### src/rtl/fb_plot_engine_if.sv
// Plot-request handshake carrying one (x, y, data) pixel write into fb_plot_engine.
interface fb_plot_engine_if #(
   parameter int XW     = 10,
   parameter int YW     = 9,
   parameter int DATA_W = 1
);
   logic              plot_valid;
   logic              plot_ready;
   logic [XW-1:0]     plot_x;
   logic [YW-1:0]     plot_y;
   logic [DATA_W-1:0] plot_data;

   modport master (output plot_valid, plot_x, plot_y, plot_data, input plot_ready);
   modport slave  (input plot_valid, plot_x, plot_y, plot_data, output plot_ready);
endinterface

### src/rtl/fb_plot_engine.sv
// Queued pixel-plot / frame-clear engine driving the frame-buffer write port.
// Requests pass through a small FIFO; a clear sweeps every address to CLEAR_VAL.
module fb_plot_engine #(
   parameter int WIDTH      = 640,
   parameter int HEIGHT     = 480,
   parameter int DATA_W     = 1,
   parameter int FIFO_DEPTH = 8,
   parameter int CLEAR_VAL  = 0,
   localparam int XW = $clog2(WIDTH),
   localparam int YW = $clog2(HEIGHT),
   localparam int AW = $clog2(WIDTH*HEIGHT),
   localparam int CW = $clog2(FIFO_DEPTH) + 1
) (
   input  logic              clk,
   input  logic              resetn,
   fb_plot_engine_if.slave   plot_if,
   input  logic              clear_req,
   output logic              fb_wen,
   output logic [AW-1:0]     fb_addr,
   output logic [DATA_W-1:0] fb_wdata,
   output logic              busy,
   output logic              clear_done,
   output logic [7:0]        oor_count,
   output logic [CW-1:0]     fifo_count
);
   localparam int PW = $clog2(FIFO_DEPTH);

   typedef enum logic {RUN, CLEAR} state_e;

   typedef struct packed {
      logic [DATA_W-1:0] data;
      logic [YW-1:0]     y;
      logic [XW-1:0]     x;
   } entry_t;

   entry_t              mem_q [FIFO_DEPTH];
   state_e              state_q, state_d;
   logic [PW-1:0]       wr_ptr_q, wr_ptr_d, rd_ptr_q, rd_ptr_d;
   logic [CW-1:0]       count_q, count_d;
   logic [AW-1:0]       ctr_q, ctr_d;
   logic                fb_wen_q, fb_wen_d;
   logic [AW-1:0]       fb_addr_q, fb_addr_d;
   logic [DATA_W-1:0]   fb_wdata_q, fb_wdata_d;
   logic                clear_done_q, clear_done_d;
   logic [7:0]          oor_q, oor_d;
   logic                push, pop, flush;
   entry_t              head;

   assign plot_if.plot_ready = (count_q != CW'(FIFO_DEPTH));
   assign push               = plot_if.plot_valid && plot_if.plot_ready;
   assign head               = mem_q[rd_ptr_q];

   always_ff @(posedge clk) begin
      if (push) begin
         mem_q[wr_ptr_q] <= {plot_if.plot_data, plot_if.plot_y, plot_if.plot_x};
      end
   end

   // A clear in RUN drops queued entries but keeps one pushed on the same edge,
   // which is done by moving the read pointer onto the current write slot.
   always_comb begin
      state_d      = state_q;
      wr_ptr_d     = wr_ptr_q;
      rd_ptr_d     = rd_ptr_q;
      count_d      = count_q;
      ctr_d        = ctr_q;
      fb_wen_d     = 1'b0;
      fb_addr_d    = fb_addr_q;
      fb_wdata_d   = fb_wdata_q;
      clear_done_d = 1'b0;
      oor_d        = oor_q;
      pop          = 1'b0;
      flush        = 1'b0;

      if (push) begin
         wr_ptr_d = wr_ptr_q + PW'(1);
      end

      case (state_q)
         RUN: begin
            if (clear_req) begin
               state_d  = CLEAR;
               ctr_d    = '0;
               flush    = 1'b1;
               rd_ptr_d = wr_ptr_q;
            end else if (count_q != '0) begin
               pop      = 1'b1;
               rd_ptr_d = rd_ptr_q + PW'(1);
               if (int'(head.x) < WIDTH && int'(head.y) < HEIGHT) begin
                  fb_wen_d   = 1'b1;
                  fb_addr_d  = AW'(int'(head.x) + WIDTH * int'(head.y));
                  fb_wdata_d = head.data;
               end else if (oor_q != 8'hFF) begin
                  oor_d = oor_q + 8'd1;
               end
            end
         end
         CLEAR: begin
            fb_wen_d   = 1'b1;
            fb_addr_d  = ctr_q;
            fb_wdata_d = DATA_W'(CLEAR_VAL);
            ctr_d      = ctr_q + AW'(1);
            if (ctr_q == AW'(WIDTH*HEIGHT - 1)) begin
               state_d      = RUN;
               ctr_d        = '0;
               clear_done_d = 1'b1;
            end
         end
         default: state_d = RUN;
      endcase

      if (flush) begin
         count_d = CW'(push);
      end else begin
         count_d = count_q + CW'(push) - CW'(pop);
      end
   end

   always_ff @(posedge clk or negedge resetn) begin
      if (!resetn) begin
         state_q      <= RUN;
         wr_ptr_q     <= '0;
         rd_ptr_q     <= '0;
         count_q      <= '0;
         ctr_q        <= '0;
         fb_wen_q     <= 1'b0;
         fb_addr_q    <= '0;
         fb_wdata_q   <= '0;
         clear_done_q <= 1'b0;
         oor_q        <= '0;
      end else begin
         state_q      <= state_d;
         wr_ptr_q     <= wr_ptr_d;
         rd_ptr_q     <= rd_ptr_d;
         count_q      <= count_d;
         ctr_q        <= ctr_d;
         fb_wen_q     <= fb_wen_d;
         fb_addr_q    <= fb_addr_d;
         fb_wdata_q   <= fb_wdata_d;
         clear_done_q <= clear_done_d;
         oor_q        <= oor_d;
      end
   end

   assign fb_wen     = fb_wen_q;
   assign fb_addr    = fb_addr_q;
   assign fb_wdata   = fb_wdata_q;
   assign clear_done = clear_done_q;
   assign oor_count  = oor_q;
   assign fifo_count = count_q;
   assign busy       = (state_q == CLEAR) || (count_q != '0);
endmodule

### src/flat_wrapper.sv
// flat-port wrapper written by rule: the top's interface ports become plain ports
module fb_plot_engine_flat 
#(
   parameter int WIDTH      = 640,
   parameter int HEIGHT     = 480,
   parameter int DATA_W     = 1,
   parameter int FIFO_DEPTH = 8,
   parameter int CLEAR_VAL  = 0,
   localparam int XW = $clog2(WIDTH),
   localparam int YW = $clog2(HEIGHT),
   localparam int AW = $clog2(WIDTH*HEIGHT),
   localparam int CW = $clog2(FIFO_DEPTH) + 1
)
  (clk, resetn, clear_req, fb_wen, fb_addr, fb_wdata, busy, clear_done, oor_count, fifo_count, plot_if_plot_valid, plot_if_plot_x, plot_if_plot_y, plot_if_plot_data, plot_if_plot_ready);
  fb_plot_engine_if #(.XW(($clog2(WIDTH))), .YW(($clog2(HEIGHT))), .DATA_W(DATA_W)) plot_if_i ();
  input  logic clk;
  input  logic resetn;
  input  logic clear_req;
  output logic fb_wen;
  output logic [AW-1:0] fb_addr;
  output logic [DATA_W-1:0] fb_wdata;
  output logic busy;
  output logic clear_done;
  output logic [7:0] oor_count;
  output logic [CW-1:0] fifo_count;
  input wire logic [$bits(plot_if_i.plot_valid)-1:0] plot_if_plot_valid;
  input wire logic [$bits(plot_if_i.plot_x)-1:0] plot_if_plot_x;
  input wire logic [$bits(plot_if_i.plot_y)-1:0] plot_if_plot_y;
  input wire logic [$bits(plot_if_i.plot_data)-1:0] plot_if_plot_data;
  output wire logic [$bits(plot_if_i.plot_ready)-1:0] plot_if_plot_ready;
  assign plot_if_i.plot_valid = plot_if_plot_valid;
  assign plot_if_i.plot_x = plot_if_plot_x;
  assign plot_if_i.plot_y = plot_if_plot_y;
  assign plot_if_i.plot_data = plot_if_plot_data;
  assign plot_if_plot_ready = plot_if_i.plot_ready;
  fb_plot_engine #(.WIDTH(WIDTH), .HEIGHT(HEIGHT), .DATA_W(DATA_W), .FIFO_DEPTH(FIFO_DEPTH), .CLEAR_VAL(CLEAR_VAL)) u_core (.clk(clk), .resetn(resetn), .plot_if(plot_if_i), .clear_req(clear_req), .fb_wen(fb_wen), .fb_addr(fb_addr), .fb_wdata(fb_wdata), .busy(busy), .clear_done(clear_done), .oor_count(oor_count), .fifo_count(fifo_count));
endmodule
### config.mk
export PLATFORM = ihp-sg13g2
export DESIGN_NAME = fb_plot_engine_flat
export DESIGN_NICKNAME = d
export VERILOG_FILES = /design/src/rtl/fb_plot_engine_if.sv /design/src/rtl/fb_plot_engine.sv /design/src/flat_wrapper.sv
export SDC_FILE = /design/constraint.sdc
export NUM_CORES = 1
export LEC_CHECK = 0
export BUFFER_PORTS_ARGS = -buffer_cell sg13g2_buf_2
export CAP_MARGIN = 20
export CORE_MARGIN = 20
export CORE_UTILIZATION = 55
export CTS_BUF_LIST = sg13g2_buf_8 sg13g2_buf_16
export DETAILED_ROUTE_END_ITERATION = 16
export GPL_TIMING_DRIVEN = 0
export PLACE_DENSITY = 0.79
export RECOVER_POWER = 50
export SKIP_CTS_REPAIR_TIMING = 1
export SLEW_MARGIN = 5
export SYNTH_ARGS = -nofsm -noshare
export SYNTH_HDL_FRONTEND = slang
export SYNTH_SLANG_ARGS = --single-unit
### constraint.sdc
create_clock -name clk -period 2 [get_ports clk]
set_clock_uncertainty 0.1 [all_clocks]
set_input_delay 0.1 -clock clk [delete_from_list [all_inputs] [get_ports clk]]
set_output_delay 0.1 -clock clk [all_outputs]
set_load 0.005 [all_outputs]
==> flow_summary.json, run 1 <==
{
  "powerDensity_mw_per_mm2": 724.1,
  "htree_levels": 2,
  "fanout_violations": 0,
  "mappedNetlistArea_mm2": 0.02006,
  "violations": "setup timing",
  "synth-compound-area-share": 0.06145,
  "cp.required_ns": 2.08,
  "multi_input_area_mm2": 0.008332,
  "clock_sinks": 220,
  "layout-drive-gt1-share": 0.1136,
  "avgSynthCellArea_um2": 21.95,
  "maxSlewViolCount": 0,
  "period_share": 1.100,
  "ys_types": 35,
  "leakagePower_uw": 0.8682,
  "nets": 1275,
  "coreArea_mm2": 0.03530,
  "drv_cap": 0,
  "track_usage": 0.08968,
  "synth_mux_area_frac": 0.2426,
  "worstHoldPathType": "input pin to register",
  "critPathMaxStageDelay_ns": 0.20,
  "yosysWarnings": 1,
  "wl_metal2_um": 20070,
  "regArea_mm2": 0.01078,
  "place_congestion": 0.5126,
  "die_x_um": 231.0,
  "max_freq_mhz": 454.7,
  "finalWirelength_um": 38000,
  "path_clk_slew_ns": 0.03,
  "insertion_delay_ns": 0.30,
  "routed.top_layer": "Metal5",
  "postRouteAntennaNets": 0,
  "first_global_vias": 7962,
  "gr-total-overflow": 0,
  "ys_ff_latch": 220,
  "routedWlPerCell_um": 30.40,
  "cp_data_arrival_time_ns": 2.28,
  "cts_buffer_depth": 3,
  "rsz0062_at_grt": "true",
  "die_h_um": 231.0,
  "status": "complete, but fails checks",
  "layout_commonest_cell": "dfrbpq_1",
  "vias_per_cell": 6.318,
  "detailed_place_hpwl_um": 27560,
  "yosys.area_share.simple": 0.08013,
  "synth_comb_area_leader": "multiplexers",
  "grt_pass1_wl_um": 56310,
  "max_slew_margin": 0.8548,
  "crit_slowest_cell": "dfrbpq_2",
  "tightest_slew_ns": 0.3641,
  "hold-worst-slack_ns": 0.006645,
  "hold_violations": 0,
  "diodes": 0,
  "start_kind": "register",
  "cts_made_buffers": 33,
  "initial_core_util": 0.5684,
  "synthCells": 914,
  "r2r_cells": 17,
  "ioPinCount": 60,
  "path_cells": "buf_16, buf_16, buf_16, mux4_1, mux2_2, buf_8, buf_16, buf_16, buf_16, o21ai_1, a221oi_1, buf_1, a21o_1, a221oi_1, buf_2, mux2_1, nand3_1",
  "period_needed_ns": 2.199,
  "dieArea_mm2": 0.05335,
  "fill_cells": 1512,
  "path_max_fanout": 8,
  "vias": 7898,
  "worst_path_most_repeated_cell": "buf_16",
  "first_pass_iters": 5,
  "synth_xor_area_frac": 0.02605,
  "setup_ws_ns": -0.1995,
  "tritoncts": "done",
  "wl_metal3_um": 16360,
  "dr_wl_metal4_um": 1547,
  "drc": 0,
  "root_buffer": "buf_8",
  "yosysSeqAreaShare": 0.5372,
  "io_buffers": 39,
  "area_growth_pct": 22.35,
  "p_total_uw": 17770,
  "vdd_drop_max_uv": 11080,
  "utilization": 0.6954,
  "whs_path_depth": 2,
  "final-setup-viol-count": 26,
  "final_cell_mix": "218 x dfrbpq_1, 174 x mux2_1, 160 x tiehi",
  "dr.first_iter.drc_count": 437,
  "tap_cells": 0,
  "crit_path_end_kind": "register",
  "rows": 49,
  "antenna_found_initial": 0,
  "critPathKind": "register to register",
  "grt_max_degree": 9
}
## area by class of cell
type                    instances  area share
clock inverters                 1   0.0004435
repair buffers                148     0.07000
clock buffers                  33     0.05655
flip-flops and latches        220      0.4392
tie cells                     160     0.04731
plain buffers                  85     0.03903
multi-input cells             568      0.3394
inverters                      35    0.007983
## synthesized netlist by cell type
| library cell | n | area share |
|---|---|---|
| a221oi_1 | 6 | 0.0043 |
| a21o_1 | 6 | 0.0038 |
| buf_4 | 8 | 0.0058 |
| nor3_1 | 19 | 0.0086 |
| xnor2_1 | 22 | 0.016 |
| or3_1 | 1 | 0.00063 |
| o21ai_1 | 58 | 0.026 |
| dfrbpq_1 | 220 | 0.54 |
| nor2_1 | 37 | 0.013 |
| or4_1 | 2 | 0.0014 |
| nor2b_1 | 13 | 0.0059 |
| and3_1 | 1 | 0.00063 |
| a22oi_1 | 30 | 0.016 |
| or2_1 | 9 | 0.0041 |
| buf_1 | 67 | 0.024 |
| buf_2 | 10 | 0.0045 |
| nand2_1 | 32 | 0.012 |
| mux2_2 | 2 | 0.0020 |
| nand3_1 | 28 | 0.013 |
| buf_16 | 2 | 0.0045 |
| and4_1 | 2 | 0.0014 |
| inv_1 | 34 | 0.0092 |
| nor4_1 | 4 | 0.0022 |
| nand4_1 | 7 | 0.0038 |
| inv_2 | 1 | 0.00036 |
| tiehi | 1 | 0.00036 |
| nor3_2 | 1 | 0.00081 |
| xor2_1 | 14 | 0.010 |
| nand2b_1 | 10 | 0.0045 |
| a21oi_1 | 24 | 0.011 |
| mux2_1 | 182 | 0.16 |
| mux4_1 | 40 | 0.076 |
| and2_1 | 16 | 0.0072 |
| buf_8 | 3 | 0.0035 |
| nand3b_1 | 2 | 0.0013 |
## per-stage QoR
stage	cell area, um2	instances	setup TNS, ns	setup WS (ns)
3_3_place_gp	21570	1112	-7.479	-0.3066
4_1_cts	23400	1206	-31.71	-0.9267
3_5_place_dp	22010	1172	-27.85	-0.9155
2_1_floorplan	21220	1073	0	0.02776
5_1_grt	24550	1250	-18.83	-0.3058
6_report	24550	1250	-2.897	-0.1995
## registers in the layout, summed over array words and instances, names as in the netlist
signal	count
u_core.fifo_count	4
u_core.ctr_q	19
u_core.clear_done	1
u_core.wr_ptr_q	3
u_core.fb_wdata	1
u_core.fb_wen	1
u_core.mem_q	160
u_core.state_q	1
u_core.oor_count	8
u_core.rd_ptr_q	3
u_core.fb_addr	19
## kinds of logic (layout without fill, tap and decap cells)
group | after synthesis | count (layout)
muxes | 224 | 224
xor gates and xnor gates | 36 | 36
other | 1 | 160
AOI/OAI and AO/OA | 124 | 124
and+or+nand+nor | 184 | 184
buffers and inverters | 125 | 302
DFF | 220 | 220
## power breakdown
| part | internal [uW] | switching [uW] |
|---|---|---|
| Combinational | 2960 | 2240 |
| Clock | 2210 | 1230 |
| Sequential | 8450 | 672 |
| Total | 13600 | 4150 |
## path summary, 6_finish.rpt
path                               startpoint                  end  slack [ns]
min                         plot_if_plot_y[5]  u_core.mem_q[0][15]       0.007
max reg2reg                u_core.rd_ptr_q[2]   u_core.fb_addr[17]       -0.20
max in group asynchronous              resetn     u_core.ctr_q[13]        0.98
min in group asynchronous              resetn    u_core.fb_addr[2]        0.04
max                        u_core.rd_ptr_q[2]   u_core.fb_addr[17]       -0.20
min reg2reg                   u_core.fb_wdata      u_core.fb_wdata        0.18
## routing by layer
metal,GRT usage,vias up
Metal1,-,3992
Metal2,0.2243,3668
Metal3,0.1401,236
Metal4,0.003815,2
Metal5,0,-
## critical path: cells and delay by family, from the launching register on
kind,cells,cell delay [ns]
AND/OR/NAND/NOR,1,0.04
AO/OA/AOI/OAI,4,0.49
flip-flops,1,0.20
buffers and inverters,9,0.78
multiplexers,3,0.46
Note: power is estimated with default switching activity, not from simulation.
==> inputs of run 2 (changes only) <==
--- a/config.mk
+++ b/config.mk
@@ -14,6 +14,7 @@
 export GPL_TIMING_DRIVEN = 0
 export PLACE_DENSITY = 0.79
 export RECOVER_POWER = 50
+export SETUP_SLACK_MARGIN = 0.1
 export SKIP_CTS_REPAIR_TIMING = 1
 export SLEW_MARGIN = 5
 export SYNTH_ARGS = -nofsm -noshare
==> flow_summary.json, run 2 (synthesized netlist as in run 1, its figures left out) <==
{
  "place_congestion": 0.5135,
  "antenna_found_initial": 0,
  "powerDensity_mw_per_mm2": 720.6,
  "fanout_violations": 0,
  "dieArea_mm2": 0.05335,
  "detailed_place_hpwl_um": 27240,
  "cp_data_arrival_time_ns": 2.38,
  "period_share": 1.145,
  "rows": 49,
  "violations": "setup timing",
  "nets": 1289,
  "switchingPower_uw": 4180,
  "maxSlewViolCount": 0,
  "ioPinCount": 60,
  "worstHoldPathType": "input pin to register",
  "first_pass_iters": 4,
  "finalWirelength_um": 38540,
  "final-setup-viol-count": 13,
  "dr.first_iter.drc_count": 535,
  "fill_cells": 1486,
  "vias_per_cell": 6.319,
  "htree_levels": 2,
  "final_cell_mix": "218 x dfrbpq_1, 177 x mux2_1, 160 x tiehi",
  "grt_max_degree": 9,
  "cp.required_ns": 2.08,
  "cts_buffer_depth": 3,
  "io_buffers": 39,
  "first_global_vias": 7846,
  "clkPwrFrac": 0.192,
  "path_max_fanout": 8,
  "drv_cap": 0,
  "period_needed_ns": 2.291,
  "tightest_slew_ns": 0.4174,
  "regMostFlops": "u_core.mem_q",
  "max_freq_mhz": 436.5,
  "clock_sinks": 220,
  "initial_core_util": 0.5684,
  "layout-drive-gt1-share": 0.1195,
  "seqPwrFrac": 0.507,
  "insertion_delay_ns": 0.31,
  "critPathKind": "register to register",
  "area_growth_pct": 24.55,
  "fin_cells": 1264,
  "tap_cells": 0,
  "setup_tns_ns": -1.474,
  "start_kind": "register",
  "postRouteAntennaNets": 0,
  "root_buffer": "buf_8",
  "hold_violations": 0,
  "vias": 7987,
  "largest_reg_flops": 160,
  "drc": 0,
  "internal-power_uw": 13830,
  "track_usage": 0.08826,
  "rsz0062_at_grt": "true",
  "diodes": 0,
  "crit_slowest_cell": "mux4_1",
  "dp.cells": 1172,
  "path_clk_slew_ns": 0.03,
  "max_slew_margin": 0.8335,
  "leakagePower_uw": 0.8538,
  "routedWlPerCell_um": 30.49,
  "grt_pass1_wl_um": 55760,
  "critPathMaxStageDelay_ns": 0.21,
  "status": "complete, but fails checks",
  "path_cells": "buf_16, buf_16, buf_16, mux4_1, mux2_2, buf_8, buf_16, o21ai_1, o21ai_1, o21ai_1, nand3_1, a221oi_1, buf_2, nand4_1, a21oi_1",
  "gr-total-overflow": 0,
  "cts_made_buffers": 33,
  "layout_commonest_cell": "dfrbpq_1",
  "die_x_um": 231.0,
  "comb_power_share": 0.302,
  "worst_path_most_repeated_cell": "buf_16",
  "switching_share": 0.2321,
  "crit_path_end_kind": "register",
  "vdd_drop_max_uv": 12020,
  "die_h_um": 231.0,
  "tritoncts": "done",
  "coreArea_mm2": 0.03530,
  "setup_ws_ns": -0.2909,
  "r2r_cells": 15,
  "whs_path_depth": 2
}
## run 2: final cells by class
| class | count | area (um2) | area share |
|---|---|---|---|
| plain buffers | 90 | 1123 | 0.04495 |
| clock buffers | 33 | 1388 | 0.05555 |
| clock inverters | 1 | 10.89 | 0.0004357 |
| inverters | 35 | 196.0 | 0.007843 |
| multi-input cells | 568 | 8346 | 0.3340 |
| flip-flops and latches | 220 | 10780 | 0.4315 |
| tie cells | 160 | 1161 | 0.04647 |
| repair buffers | 157 | 1980 | 0.07922 |
## run 2: critical path: cells and delay by family, from the launching register on
family | cells | cell delay, ns
DFF | 1 | 0.20
buffers and inverters | 6 | 0.55
and+or+nand+nor | 2 | 0.25
AOI/OAI and AO/OA | 5 | 0.68
muxes | 2 | 0.37
## run 2: path summary, 6_finish.rpt
check                      slack, ns                from             endpoint
max                            -0.29  u_core.rd_ptr_q[2]   u_core.fb_addr[18]
max reg2reg                    -0.29  u_core.rd_ptr_q[2]   u_core.fb_addr[18]
min in group asynchronous       0.37              resetn  u_core.oor_count[7]
min                            0.004   plot_if_plot_x[5]   u_core.mem_q[5][5]
min reg2reg                     0.18     u_core.fb_wdata      u_core.fb_wdata
max in group asynchronous       0.78              resetn    u_core.fb_addr[4]
## run 2: per-stage QoR
step / area, um2 / hold WS (ns) / power (uW) / utilization / setup WS, ns
floorplan: 21220 / 0.09701 / 12340 / - / 0.03759
global placement: 21570 / 0.1769 / 13280 / 0.6112 / -0.2890
detailed placement: 22010 / 0.1811 / 13550 / 0.6235 / -0.9264
CTS: 23410 / -0.02480 / 17000 / 0.6631 / -0.9398
global route: 24990 / 0.0001915 / 18720 / 0.7079 / -0.3752
finish: 24990 / 0.003843 / 18010 / 0.7079 / -0.2909
## run 2: power by group through the flow
stage	Combinational, uW	Clock, uW	Sequential [uW]
4_1_cts	4410	3460	9130
3_5_place_dp	4380	0	9170
5_1_grt	5850	3600	9270
3_3_place_gp	4180	0	9100
6_report	5440	3450	9120
2_1_floorplan	3420	0	8910
## run 2: layer usage
layer	vias to the layer above	GRT usage	part of all wire	routed length, um
Metal5	-	0	0.00021	8
Metal4	4	0.002192	0.044	1686
Metal3	275	0.1396	0.42	16170
Metal2	3679	0.2200	0.54	20670
Metal1	4029	-	-	-
